==> config.mk <==
export PLATFORM = asap7
export DESIGN_NAME = traffic_lamp_ctrl
export DESIGN_NICKNAME = d
export VERILOG_FILES = /design/src/rtl/traffic_lamp_ctrl.sv
export SDC_FILE = /design/constraint.sdc
export NUM_CORES = 1
export LEC_CHECK = 0
export BUFFER_PORTS_ARGS = -buffer_cell BUFx2_ASAP7_75t_R
export CAP_MARGIN = 5
export CORE_MARGIN = 1.2
export CORE_UTILIZATION = 45
export CORNER = WC
export DETAILED_ROUTE_END_ITERATION = 7
export PLACE_DENSITY = 0.79
export SYNTH_ARGS = -nofsm -noshare
export SYNTH_HDL_FRONTEND = slang
export SYNTH_SLANG_ARGS = --single-unit
==> constraint.sdc <==
# times in ps, capacitances in fF
create_clock -name clock -period 820 [get_ports clock]
set_input_delay 123 -clock clock [delete_from_list [all_inputs] [get_ports clock]]
set_output_delay 123 -clock clock [all_outputs]
set_load 0.5 [all_outputs]
==> src/rtl/traffic_lamp_ctrl.sv <==
// Lamp driver downstream of the traffic phase FSM: IDLE yellow flash, dwell counter,
// phase-change strobe and sticky safety fault. Optional lamp test: TRAFFIC_LAMP_TEST_EN.

module traffic_lamp_ctrl_chk #(
    parameter int DW_W = 8
) (
    input logic            clock,
    input logic            rst,
    input logic            lamp_r,
    input logic            lamp_y,
    input logic            lamp_g,
    input logic            lamp_test,
    input logic            phase_chg,
    input logic            fault,
    input logic [DW_W-1:0] dwell
);
    // Red and green must never be lit together outside lamp test.
    a_no_red_green: assert property (@(posedge clock) disable iff (!rst)
        !lamp_test |-> !(lamp_r && lamp_g));

    a_fault_red: assert property (@(posedge clock) disable iff (!rst)
        (fault && !lamp_test) |-> (lamp_r && !lamp_y && !lamp_g));

    a_chg_dwell: assert property (@(posedge clock) disable iff (!rst)
        phase_chg |-> (dwell == '0));
endmodule

module traffic_lamp_ctrl #(
    parameter int BLINK_DIV  = 4,
    parameter int MIN_YELLOW = 3,
    parameter int DW_W       = 8
) (
    input  logic            clock,
    input  logic            rst,
    input  logic [1:0]      state_in,
    input  logic            fault_clr,
`ifdef TRAFFIC_LAMP_TEST_EN
    input  logic            lamp_test,
`endif
    output logic            lamp_r,
    output logic            lamp_y,
    output logic            lamp_g,
    output logic            phase_chg,
    output logic [DW_W-1:0] dwell,
    output logic            fault
);
    typedef enum logic [1:0] {
        PH_IDLE   = 2'd0,
        PH_GREEN  = 2'd1,
        PH_YELLOW = 2'd2,
        PH_RED    = 2'd3
    } phase_t;

    localparam int BC_W = (BLINK_DIV > 1) ? $clog2(BLINK_DIV) : 1;
    localparam logic [BC_W-1:0] BC_LAST = BC_W'(BLINK_DIV - 1);

    phase_t            state_r;
    logic [BC_W-1:0]   blink_cnt_r;
    logic              blink_on_r;
    logic [DW_W-1:0]   dwell_r;
    logic              phase_chg_r;
    logic              fault_r;

    phase_t            state_in_s;
    logic              chg_s;
    logic              yellow_short_s;
    logic              fault_evt_s;
    logic              test_s;

    // Only forward steps of the cycle, or a drop to IDLE, are safe.
    function automatic logic legal_step(input phase_t from, input phase_t to);
        logic ok;
        ok = 1'b0;
        case (to)
            PH_IDLE:   ok = 1'b1;
            PH_GREEN:  ok = (from == PH_IDLE);
            PH_YELLOW: ok = (from == PH_GREEN);
            PH_RED:    ok = (from == PH_YELLOW);
            default:   ok = 1'b0;
        endcase
        return ok;
    endfunction

`ifdef TRAFFIC_LAMP_TEST_EN
    assign test_s = lamp_test;
`else
    assign test_s = 1'b0;
`endif

    assign state_in_s = phase_t'(state_in);

    // Change detection and fault-event qualification against the pre-edge dwell.
    always_comb begin
        chg_s          = (state_in_s != state_r);
        yellow_short_s = (state_r == PH_YELLOW) && (state_in_s == PH_RED) &&
                         ((int'(dwell_r) + 32'sd1) < MIN_YELLOW);
        fault_evt_s    = chg_s && (!legal_step(state_r, state_in_s) || yellow_short_s);
    end

    // Phase register, dwell counter, strobe, flash timer and sticky fault.
    always_ff @(posedge clock or negedge rst) begin
        if (!rst) begin
            state_r     <= PH_IDLE;
            blink_cnt_r <= '0;
            blink_on_r  <= 1'b1;
            dwell_r     <= '0;
            phase_chg_r <= 1'b0;
            fault_r     <= 1'b0;
        end else begin
            state_r <= state_in_s;
            if (chg_s) begin
                phase_chg_r <= 1'b1;
                dwell_r     <= '0;
                if (state_in_s == PH_IDLE) begin
                    blink_cnt_r <= '0;
                    blink_on_r  <= 1'b1;
                end else begin
                    blink_cnt_r <= blink_cnt_r;
                    blink_on_r  <= blink_on_r;
                end
            end else begin
                phase_chg_r <= 1'b0;
                if (dwell_r != {DW_W{1'b1}}) begin
                    dwell_r <= dwell_r + DW_W'(1'b1);
                end else begin
                    dwell_r <= dwell_r;
                end
                if (state_r == PH_IDLE) begin
                    if (blink_cnt_r == BC_LAST) begin
                        blink_cnt_r <= '0;
                        blink_on_r  <= ~blink_on_r;
                    end else begin
                        blink_cnt_r <= blink_cnt_r + BC_W'(1'b1);
                        blink_on_r  <= blink_on_r;
                    end
                end else begin
                    blink_cnt_r <= blink_cnt_r;
                    blink_on_r  <= blink_on_r;
                end
            end
            // A fault event on the same edge beats a clear request.
            if (fault_evt_s) begin
                fault_r <= 1'b1;
            end else if (fault_clr) begin
                fault_r <= 1'b0;
            end else begin
                fault_r <= fault_r;
            end
        end
    end

    // Lamp decode; fault forces red, lamp test lights everything.
    always_comb begin
        lamp_r = 1'b0;
        lamp_y = 1'b0;
        lamp_g = 1'b0;
        if (test_s) begin
            lamp_r = 1'b1;
            lamp_y = 1'b1;
            lamp_g = 1'b1;
        end else if (fault_r) begin
            lamp_r = 1'b1;
        end else begin
            case (state_r)
                PH_IDLE:   lamp_y = blink_on_r;
                PH_GREEN:  lamp_g = 1'b1;
                PH_YELLOW: lamp_y = 1'b1;
                PH_RED:    lamp_r = 1'b1;
                default:   lamp_r = 1'b1;
            endcase
        end
    end

    assign phase_chg = phase_chg_r;
    assign dwell     = dwell_r;
    assign fault     = fault_r;

    traffic_lamp_ctrl_chk #(.DW_W(DW_W)) u_chk (
        .clock     (clock),
        .rst       (rst),
        .lamp_r    (lamp_r),
        .lamp_y    (lamp_y),
        .lamp_g    (lamp_g),
        .lamp_test (test_s),
        .phase_chg (phase_chg),
        .fault     (fault),
        .dwell     (dwell)
    );
endmodule
Word-level counts from Yosys, hierarchy flattened:

Cells that the tools add are included.

* register bits: 15
* latch bits: 0
* RAM bits: 0
* memory bits (read-only): 0
* input port bits: 5
* output and inout bits: 13
* logic and storage cells: 54
* memories kept: 0

* add/sub/neg operators: 3
* multipliers: 0
* divide/modulo/power cells: 0
* magnitude comparators: 1
* equal/unequal tests: 10
* shift-type cells: 0
* mux-type cells: 20
* bitwise gates (word level): 1
* reductions and logical operators: 13

Operator list (count)
* $mux W8: 2
* $mux W1: 12
* $eq A2 B2 Y1 const B: 5
* $add A8 B1 Y9 const B: 1
* $lt A9 B2 Y1 const B: 1
* $add A8 B1 Y8 const B: 1
* $mux W2: 4
* $ne A8 B8 Y1 const B: 1
* $reduce_bool A2 Y1: 4
* $eq A2 B1 Y1 const B: 2
* $logic_not A2 Y1: 2
* $pmux W1 S4: 1
* $logic_and A1 B1 Y1: 3
* $reduce_and A3 Y1: 1
* $add A2 B1 Y2 const B: 1
* $ne A2 B1 Y1 const B: 1
* $ne A2 B2 Y1: 1
* $pmux W1 S2: 1
* $reduce_and A2 Y1: 1
* $logic_not A1 Y1: 1
* $logic_or A1 B1 Y1: 1
* $not A1 Y1: 1

Depth between registers and ports, before layout:

Gate-level depths: netlist of run 1.

* depth after elaboration: 6
* mapped depth: 5
* depth with buffers taken out: 4

Least setup slack after synthesis of run 1:

OpenSTA, ideal clock, no wires.

* kind: register -> register
* start point: register dwell_r[0], in the netlist dwell[0]
* end point: register dwell_r[5], in the netlist dwell[5]
* setup time: 32.4 ps
* data arrival time: 329.7 ps
* data required time: 787.6 ps
* path slack: 457.8 ps
* stages on the path, launching flop included: 6
* path buffers: 1
* clock period less this slack: 362.2 ps
* cell sequence: DFFASRHQNx1 > OR4x2 > OR2x4 > NAND2x1 > OA211x2 > BUFx6f

* word-level cells in the longest chain between the ends: 3
* elaborated cells on any way between the ends: 5
* those cells by class: add/sub (1); eq/ne (1); mux (2); reduce/logical (1)

RTL lines
* from (decl): RTL line 60 `logic [DW_W-1:0] dwell_r;`
* from (signal assigned): RTL line 124 `dwell_r <= dwell_r + DW_W'(1'b1);`
* from (signal assigned): RTL line 126 `dwell_r <= dwell_r;`
* $add A8 B1 Y8: RTL line 124
* $mux W8: RTL line 123 `if (dwell_r != {DW_W{1'b1}}) begin`
* $mux W8: RTL line 111 `if (chg_s) begin`

Parallel ways exist; a longest one is shown, timed or not. The select of a mux whose other input is x is not followed.
A chain may end at the register's enable or synchronous reset.

Final worst setup path of run 1:

* start point: register state_r[1]
* end point: output lamp_y

* word-level cells in the longest chain between the ends: 3
* elaborated cells on any way between the ends: 4
* those cells by class: eq/ne (1); mux (2); reduce/logical (1)

RTL lines
* from (decl): RTL line 57 `phase_t state_r;`
* from (signal assigned): RTL line 110 `state_r <= state_in_s;`
* $eq A2 B2 Y1 or $logic_not A2 Y1 (tied branches): RTL line 164 `case (state_r)`
* $pmux W1 S2 *: RTL line 164
* $mux W1 *: RTL line 161 `end else if (fault_r) begin`
* to (decl): RTL line 41 `output logic lamp_y,`

Every way passes the cells marked *; elsewhere a longest branch is shown, timed or not.

==> impl_results.md, run 1 <==
- Status: completed
- CP Launch Type: flop
- Top FF cell, synth: DFFASRHQNx1
- Mean Syn Cell Area: 0.135 µm²
- Worst-margin pin slew: 103 ps
- Post-layout util: 59.5%
- Setup violators final: 0
- Worst-path clk slew: 42 ps
- Number of global-route vias before repair: 881
- Hold Vio Cnt, Final: 0
- Setup crit end kind: output pin
- WL per Instance: 1.35 µm
- TritonCTS clock tree: done
- Die Span X: 7.60 µm
- Fillers: 134
- Async SR Flop Fraction: 100%
- CTS root buf: BUFx2
- Worst vdd rail ir drop: 743 µV
- Vias post-DR: 870
- Clock skew: 5.02 ps
- Gr ovfl total: 0
- TritonCTS Sinks: 15
- Most common cell after layout, fill and taps aside: BUFx2
- Minimum clock period: 444 ps
- Final period util: 54.1%
- Clk network pwr share: 32.0%
- RSZ-0062 raised after global routing: false
- Antenna violation net count after detailed routing: 0
- # port buffers: 17
- Tot GR Track Use: 4.65%
- Largest stage delay, worst path: 126 ps
- Placement Rows: 18
- Yosys warns: 1
- Synth Register Bits: 15
- Hold crit path type: in2async
- First-pass GRT wire length: 356 µm
- Initial Util: 48.8%
- Switching Share: 31.9%
- Crit path max fanout: 7
- Core Box Area: 24.9 µm²
- Clock buffer count from CTS: 3
- Most frequent cells in the layout: 21 x BUFx2, 19 x INVx1, 15 x DFFASRHQNx1, 15 x TIEHIx1
- # diodes: 0
- Combinational Power Share: 20.3%
- Slew Viols, Final: 0
- Pre-antenna DRT Iters: 3
- Share of layout cells above drive strength 1: 33.6%
- Internal power: 19.2 µW
- Post-place setup slack: 437 ps
- Drt drc: 0
- Ports: 18
- Hold buffers post-CTS: 0
- Sequential area share after synthesis: 46.7%
- Arrival time at the worst endpoint: 321 ps
- Pleak: 150 nW
- Yosys cell types: 26
- Slowest cell on the critical path: DFFASRHQNx1
- Crit path kind: reg2out
- Dpl hpwl: 163 µm
- Vias per cell: 5.61
- Worst-Skew Late Latency: 62 ps
- Largest net degree at the start of global routing: 16
- Synth Instances: 90
- Post-CTS sizing: 0
- Placer Congestion: 0.456
- Max-slew headroom: 67.8%
- Final wirelength: 210 µm
- Psw: 9.07 µW
- CTS H-tree depth: 1
- Max-Cap Viols: 0
- Die area: 57.8 µm²
- Sequential Power Share: 47.6%
- Clock tree buffer depth: 2
- WP data required: 697 ps
- Post-CTS Setup Bufs: 0
- Die Height: 7.60 µm
- Mapped cell area: 12.2 µm²
- Nets: 125
- Total negative setup slack: 0 ps
- PwrDens: 1920 mW/mm²
- PnR worst setup slack: 376 ps
- Area grow syn2layout: 21.8%
- Crit-path cells: INVx1 > OA211x2 > BUFx2
- First DRT Iteration DRCs: 4
- Top achievable clock speed: 2250 MHz
-- area by class of cell --
class	instances	area, µm²	share of cell area (%)
multi-input cells	49	5.07	34.2
inverters	19	0.831	5.60
flip-flops and latches	15	5.69	38.3
well taps	36	1.05	7.08
clock buffers	4	0.292	1.97
tie cells	15	0.656	4.42
repair buffers	17	1.24	8.36
-- power groups by stage --
stage / registers [mW] / clock network, mW / logic [mW]
finish: 0.0135 / 0.00911 / 0.00578
global route: 0.0136 / 0.00978 / 0.00620
CTS: 0.0135 / 0.00914 / 0.00583
detailed placement: 0.0139 / 0 / 0.00581
global placement: 0.0138 / 0 / 0.00571
floorplan: 0.0137 / 0 / 0.00414
-- logic make-up after synthesis --
group                  Yosys count  share of synthesized area (%)
AND/OR/NAND/NOR                 27                           21.3
XOR/XNOR                         2                           2.63
flip-flops                      15                           46.7
buffers and inverters           25                           11.3
other                            1                          0.359
AO/OA/AOI/OAI                   20                           17.7
-- worst max-delay path, delay by kind of cell, from the launching register on --
kind	cells	cell delay, ps
flops	1	126
buf+inv	2	75
compound gates	1	57
-- routing by layer --
metal	wire (µm)	global-route usage (%)
M4	20	1.64
M5	6	1.68
M3	104	9.41
M7	0	0
M2	79	9.99
M6	0	0
-- per-stage QoR --
step	area (µm²)	hold WS, ps	std cells	power (mW)
5_1_grt	14.8	61.7	155	0.0296
3_3_place_gp	14.5	96.8	151	0.0196
6_report	14.8	61.6	155	0.0284
2_1_floorplan	12.8	80.2	104	0.0179
4_1_cts	14.8	63.2	155	0.0285
3_5_place_dp	14.5	99.6	151	0.0197
-- synth_stat cells (2+ instances only) --
library cell,count,share of area (%)
INVx1,19,6.8
OA21x2,3,2.5
AND4x1,4,3.4
NOR2x1,2,1.4
AO21x1,7,5.0
OR4x1,3,2.5
OR3x1,5,3.6
NAND2x1,4,2.9
BUFx3,2,1.4
XOR2x2,2,2.6
OA211x2,7,6.7
AND2x2,2,1.4
DFFASRHQNx1,15,47
BUFx2,3,1.8
-- state kept, by name, summed over array words and instances, names as in the netlist --
name / count
blink_on_r: 1
fault: 1
state_r: 2
blink_cnt_r: 2
phase_chg: 1
dwell: 8
-- path summary, 6_finish.rpt --
kind | from | to | slack [ps] | depth (start not counted)
hold reg to reg | blink_on_r | blink_on_r | 99 | 1
setup / recovery | state_r[1] | lamp_y | 376 | 3
hold / removal | rst | dwell[0] | 62 | 1
min in group clock | state_in[1] | state_r[1] | 67 | 1
setup reg to reg | dwell[0] | dwell[6] | 452 | 4
max in group asynchronous | rst | blink_on_r | 697 | 1
No activity file was read; power rests on OpenSTA's default activity.
==> run 2, diff against run 1 <==
- ABC_AREA: not set -> 1
- PLACE_DENSITY: 0.79 -> 0.81
- clock period: 820 -> 360 ps (I/O delays scaled with it)
==> impl_results.md, run 2 <==
- Most frequent cell after synthesis: DFFASRHQNx1
- Yosys warns: 1 (unchanged)
- TritonCTS clock tree: done
- Max-Cap Viols: 0 (unchanged)
- CTS H-tree depth: 1 (unchanged)
- Dpl hpwl: 165 µm (+1.6%)
- Placer Congestion: 0.455 (-0.20%)
- Clock buffer count from CTS: 3 (unchanged)
- Synth Instances: 87 (-3.3%)
- Switching Share: 33.6% (+1.7 points)
- Minimum clock period: 339 ps
- RSZ-0062 raised after global routing: false
- Arrival time at the worst endpoint: 285 ps (-36 ps)
- TritonCTS Sinks: 15 (unchanged)
- Setup violators final: 0 (unchanged)
- CTS root buf: BUFx2
- Setup crit end kind: output pin
- Psw: 26.1 µW (+190%)
- Placement Rows: 19 (+1)
- Nets: 131 (+4.8%)
- Tot GR Track Use: 4.69% (+0.045 points)
- Antenna violation net count after detailed routing: 0 (unchanged)
- Initial Util: 47.7% (-1.1 points)
- Most common cell after layout, fill and taps aside: BUFx2
- Top FF cell, synth: DFFASRHQNx1
- Sequential Power Share: 45.9% (-1.7 points)
- Clk network pwr share: 26.3% (-5.7 points)
- Final period util: 94.2%
- Worst-margin pin slew: 105 ps (+1.78 ps)
- Crit path max fanout: 4 (-3)
- CP Launch Type: flop
- Sequential area share after synthesis: 43.5% (-3.2 points)
- Largest delay contributor family on the critical path: flip-flops
- Die Height: 7.79 µm (+2.5%)
- Post-synth top cells: 15 x DFFASRHQNx1, 14 x INVx1, 10 x AOI21x1, 9 x NOR2x1
- Synth Register Bits: 15 (unchanged)
- Share of layout cells above drive strength 1: 37.6% (+4.0 points)
- Simple-Gate Fraction of Synth Area: 21.7% (+0.42 points)
- # port buffers: 17 (unchanged)
- Post-Place Cells: 154 (+2.0%)
- Final wirelength: 204 µm (-2.9%)
- Top cell type's share of synthesized area: 43.5% (-3.2 points)
- Largest area contributor in the netlist: DFFASRHQNx1
- Clock skew: 5.07 ps (+0.0457 ps)
- Combinational Power Share: 27.8% (+7.5 points)
- Status: completed
- Ports: 18 (unchanged)
- Mean Syn Cell Area: 0.150 µm² (+11%)
- Max-slew headroom: 67.3% (-0.56 points)
- Crit path kind: reg2out
- Hold Crit Start: state_in[1]
- Fraction of the mapped netlist area in adder cells: 0% (unchanged)
- Crit-path cells: INVx1 > AND3x1 > BUFx2
- Hold Vio Cnt, Final: 0 (unchanged)
- Pleak: 162 nW (+8.0%)
- Slew Viols, Final: 0 (unchanged)
- PwrDens: 4720 mW/mm² (+150%)
- First DRT Iteration DRCs: 9 (+5)
- Largest net degree at the start of global routing: 16 (unchanged)
- Internal power: 51.5 µW (+170%)
- Hold crit path type: in2reg
- Most frequent cells in the layout: 26 x BUFx2, 15 x DFFASRHQNx1, 15 x TIEHIx1
- Largest register FFs: 8 (unchanged)
- Non-filler cells, final: 163 (+5.2%)
- Worst-Skew Late Latency: 62 ps (about the same)
- Gr ovfl total: 0 (unchanged)
- # diodes: 0 (unchanged)
- Die area: 60.7 µm² (+5.0%)
- WP data required: 306 ps (-391 ps)
- Power, Total: 77.8 µW (+170%)
- First-pass GRT wire length: 368 µm (+3.4%)
- Compound-cell area share of the yosys netlist: 17.8% (+0.11 points)
- Slowest cell on the critical path: DFFASRHQNx1
- Core Box Area: 27.4 µm² (+10%)
- Vias post-DR: 853 (-2.0%)
- XOR/XNOR Fraction of Synth Area: 8.70% (+6.1 points)
- WL per Instance: 1.25 µm (-7.6%)
- Number of global-route vias before repair: 867 (-1.6%)
- Pre-antenna DRT Iters: 2 (-1)
- Mapped cell area: 13.1 µm² (+7.4%)
- Largest stage delay, worst path: 110 ps (-16 ps)
- Async SR Flop Fraction: 100% (unchanged)
- Synth top area cells: DFFASRHQNx1 43%, AOI21x1 8.9%, NOR2x1 6.0%
- Worst path bufs/invs: 2 (unchanged)
- Hold Path Depth: 1
- Yosys cell types: 29 (+12%)
- Worst r2r src: state_r[0]
- Vias per cell: 5.23 (-6.8%)
- Clock tree buffer depth: 2 (unchanged)
- R2R depth: 5 (+1)
- R2R Setup Slk: 36 ps (-416 ps)
- Die Span X: 7.79 µm (+2.5%)
- Worst vdd rail ir drop: 2430 µV (+230%)
- Main combinational cell family by area after synthesis: simple AND/OR/NAND/NOR gates
- Total negative setup slack: 0 ps (unchanged)
- Hold EP: state_r[1]
- Top achievable clock speed: 2950 MHz
- Fillers: 149 (+11%)
- Area grow syn2layout: 26.0%
- Drt drc: 0 (unchanged)
- Worst-path clk slew: 41 ps (about the same)
- RR Endpoint: blink_on_r
-- run 2: layout make-up --
class	instances	area [µm²]	share of cell area [%]
Inverter	16	0.816	4.96
Tap cell	38	1.11	6.73
Multi-Input combinational cell	53	6.31	38.3
Tie cell	15	0.656	3.98
Clock buffer	4	0.292	1.77
Timing Repair Buffer	22	1.60	9.73
Sequential cell	15	5.69	34.5
-- run 2: how the worst max path moves through the flow --
stage / startpoint / endpoint / slack [ps] / cells after the start
finish: state_r[0] / lamp_g / 21 / 3
global placement: dwell[1] / dwell[3] / 52 / 4
global route: state_r[0] / lamp_g / 6 / 3
CTS: state_r[0] / lamp_g / 22 / 3
detailed placement: dwell[1] / dwell[3] / 54 / 4
floorplan: dwell[1] / dwell[3] / 67 / 4
-- run 2: power groups by stage --
stage	combinational [mW]	clock, mW	sequential (mW)
detailed placement	0.0207	0	0.0369
floorplan	0.0165	0	0.0366
CTS	0.0216	0.0206	0.0358
finish	0.0216	0.0205	0.0357
global placement	0.0204	0	0.0369
global route	0.0230	0.0218	0.0361
-- run 2: repair_timing --
action | CTS | global route
endpoints found under the setup margin | 3 | 0
hold buffers | 1 | 1
hold endpoints to repair | 14 | 1
gates resized for setup | 0 | 0
setup buffers | 3 | 0
-- run 2: cells by family (layout without fill, tap and decap cells) --
kind of cell / count (synthesis) / count (layout)
simple gates: 26 / 26
flops: 15 / 15
compound gates: 20 / 20
other cells: 1 / 15
buf+inv: 18 / 42
xor+xnor: 7 / 7
-- run 2: per-stage QoR --
step	hold slack, ps	util [%]	area, µm²	setup slack (ps)
5_1_grt	1.19	60.1	16.5	6.16
6_report	4.23	60.1	16.5	20.7
3_3_place_gp	73.1	57.7	15.8	51.9
4_1_cts	1.56	59.8	16.4	22.4
2_1_floorplan	11.2	-	13.7	67.3
3_5_place_dp	73.7	57.7	15.8	53.9
-- run 2: metal layers --
layer  wire length [µm]  GRT usage [%]  part of all wire (%)  vias up
M1                    -              -                     -      332
M2                   71           9.56                    35      468
M3                  102           9.66                    50       42
M4                   21           2.22                    10       11
M5                    9           1.50                   4.4        0
M6                    0              0                     0        0
M7                    0              0                     0        -
==> run 3, diff against run 2 <==
- BUFFER_PORTS_ARGS: -buffer_cell BUFx2_ASAP7_75t_R -> -buffer_cell BUFx3_ASAP7_75t_R
- HOLD_SLACK_MARGIN: not set -> 12.0
==> impl_results.md, run 3 (synthesis gave the netlist of run 2 again) <==
- Top achievable clock speed: 2910 MHz (-1.1%)
- # port buffers: 17 (unchanged)
- Clock buffer count from CTS: 3 (unchanged)
- Pleak: 179 nW (+10%)
- Hold crit path type: in2reg
- Minimum clock period: 343 ps (+3.79 ps)
- Die Height: 7.79 µm (unchanged)
- Final std cell area, no fill: 17.0 µm² (+2.9%)
- TritonCTS Sinks: 15 (unchanged)
- Max-slew headroom: 69.7% (+2.4 points)
- Hold Vio Cnt, Final: 0 (unchanged)
- # diodes: 0 (unchanged)
- Vias per cell: 5.26 (+0.50%)
- Most frequent cells in the layout: 17 x BUFx3, 15 x DFFASRHQNx1, 15 x TIEHIx1
- Tot GR Track Use: 4.70% (+0.011 points)
- Nets: 134 (+2.3%)
- Worst vdd rail ir drop: 3180 µV (+31%)
- Setup crit end kind: output pin
- Largest stage delay, worst path: 124 ps (+14 ps)
- CTS H-tree depth: 1 (unchanged)
- Post-DP Area: 16.1 µm² (+1.6%)
- Pre-antenna DRT Iters: 2 (unchanged)
- Initial Util: 47.7% (unchanged)
- Placer Congestion: 0.469 (+2.9%)
- CP Launch Type: flop
- RSZ-0062 raised after global routing: false
- Worst-margin pin slew: 97.0 ps (-7.75 ps)
- Arrival time at the worst endpoint: 289 ps (+4 ps)
- Antenna violation net count after detailed routing: 0 (unchanged)
- Worst path bufs/invs: 1 (-1)
- Crit path kind: reg2out
- WP data required: 306 ps (about the same)
- Clock skew: 4.60 ps (-0.465 ps)
- PwrDens: 4680 mW/mm² (-0.87%)
- Placement Rows: 19 (unchanged)
- Share of layout cells above drive strength 1: 39.8% (+2.2 points)
- Status: completed
- Area grow syn2layout: 29.7%
- First DRT Iteration DRCs: 18 (+9)
- Dpl hpwl: 171 µm (+3.4%)
- Largest register FFs: 8 (unchanged)
- Most common cell after layout, fill and taps aside: BUFx3
- Drt drc: 0 (unchanged)
- CTS root buf: BUFx2
- First-pass GRT wire length: 364 µm (-1.1%)
- Core Box Area: 27.4 µm² (unchanged)
- Crit-path cells: OA211x2 > BUFx3
- Vias post-DR: 873 (+2.3%)
- Slew Viols, Final: 0 (unchanged)
- Worst-Skew Late Latency: 63 ps (about the same)
- Die Span X: 7.79 µm (unchanged)
- Worst-path clk slew: 41 ps (about the same)
- Slowest cell on the critical path: DFFASRHQNx1
- Setup violators final: 0 (unchanged)
- WHS: 15.2 ps (+10.9 ps)
- Number of global-route vias before repair: 891 (+2.8%)
- TritonCTS clock tree: done
- Ports: 18 (unchanged)
- Final wirelength: 211 µm (+3.4%)
- Total negative setup slack: 0 ps (unchanged)
- Gr ovfl total: 0 (unchanged)
- Final period util: 95.3% (+1.1 points)
- Max-Cap Viols: 0 (unchanged)
- Clock tree buffer depth: 2 (unchanged)
- Largest delay contributor family on the critical path: flip-flops
- WL per Instance: 1.27 µm (+1.6%)
- Die area: 60.7 µm² (unchanged)
- Largest net degree at the start of global routing: 15 (-1)
- Crit path max fanout: 5 (+1)
==> run 3: cell count changes in the layout (fill, tap and decap cells not counted), sizes merged <==
cell  delta
BUF      +3
==> run 3: worst paths after layout <==
kind,start,endpoint,slack [ps],cells past startpoint
max,state_r[0],lamp_y,17,2
min,fault_clr,fault,15,3
max reg2reg,state_r[0],fault,18,6
min reg2reg,blink_cnt_r[0],blink_cnt_r[0],84,1
max in group asynchronous,rst,blink_cnt_r[0],241,5
min in group asynchronous,rst,blink_on_r,28,4
==> run 3: what timing repair did <==
item,in CTS,in global routing
setup buffers,2,0
endpoints found under the hold margin,17,0
resized for setup,0,1
hold buffers,6,0
pin swaps,0,0
endpoints found under the setup margin,3,1
gates cloned,0,0
==> run 3: area by class of cell <==
type,count,area [µm²]
Fill cell,157,10.5
Multi-Input combinational cell,53,6.31
Sequential cell,15,5.69
Timing Repair Buffer,25,2.07
Tap cell,38,1.11
Inverter,16,0.831
Tie cell,15,0.656
Clock buffer,4,0.292
==> run 3: stage by stage <==
step                utilization [%]  total power [mW]  worst slack (ps)  std cells
finish                         61.8            0.0794              16.9        166
global route                   61.8            0.0830              3.75        166
CTS                            61.8            0.0799              6.94        166
detailed placement             58.6            0.0586              53.2        154
global placement               58.6            0.0582              51.9        154
floorplan                         -            0.0531              67.3        101
==> run 3: metal layers <==
| layer | wire length, µm | global-route usage, % |
|---|---|---|
| M6 | 0 | 0 |
| M2 | 68 | 8.86 |
| M4 | 23 | 2.64 |
| M3 | 109 | 10.0 |
| M7 | 0 | 0 |
| M5 | 9 | 1.42 |
==> run 3: worst reg2reg max path, stage by stage (launching register included) <==
cell	delay [ps]
DFFASRHQNx1	124
BUFx2	51
XNOR2x2	50
NOR2x2	29
INVx8	26
NAND2x2	17
OAI21x1	20
==> run 3: power by group <==
group / switching (mW) / internal, mW / total (mW)
combinational: 0.0119 / 0.0108 / 0.0229
clock: 0.0119 / 0.00877 / 0.0207
sequential: 0.00271 / 0.0331 / 0.0358
total: 0.0265 / 0.0527 / 0.0794
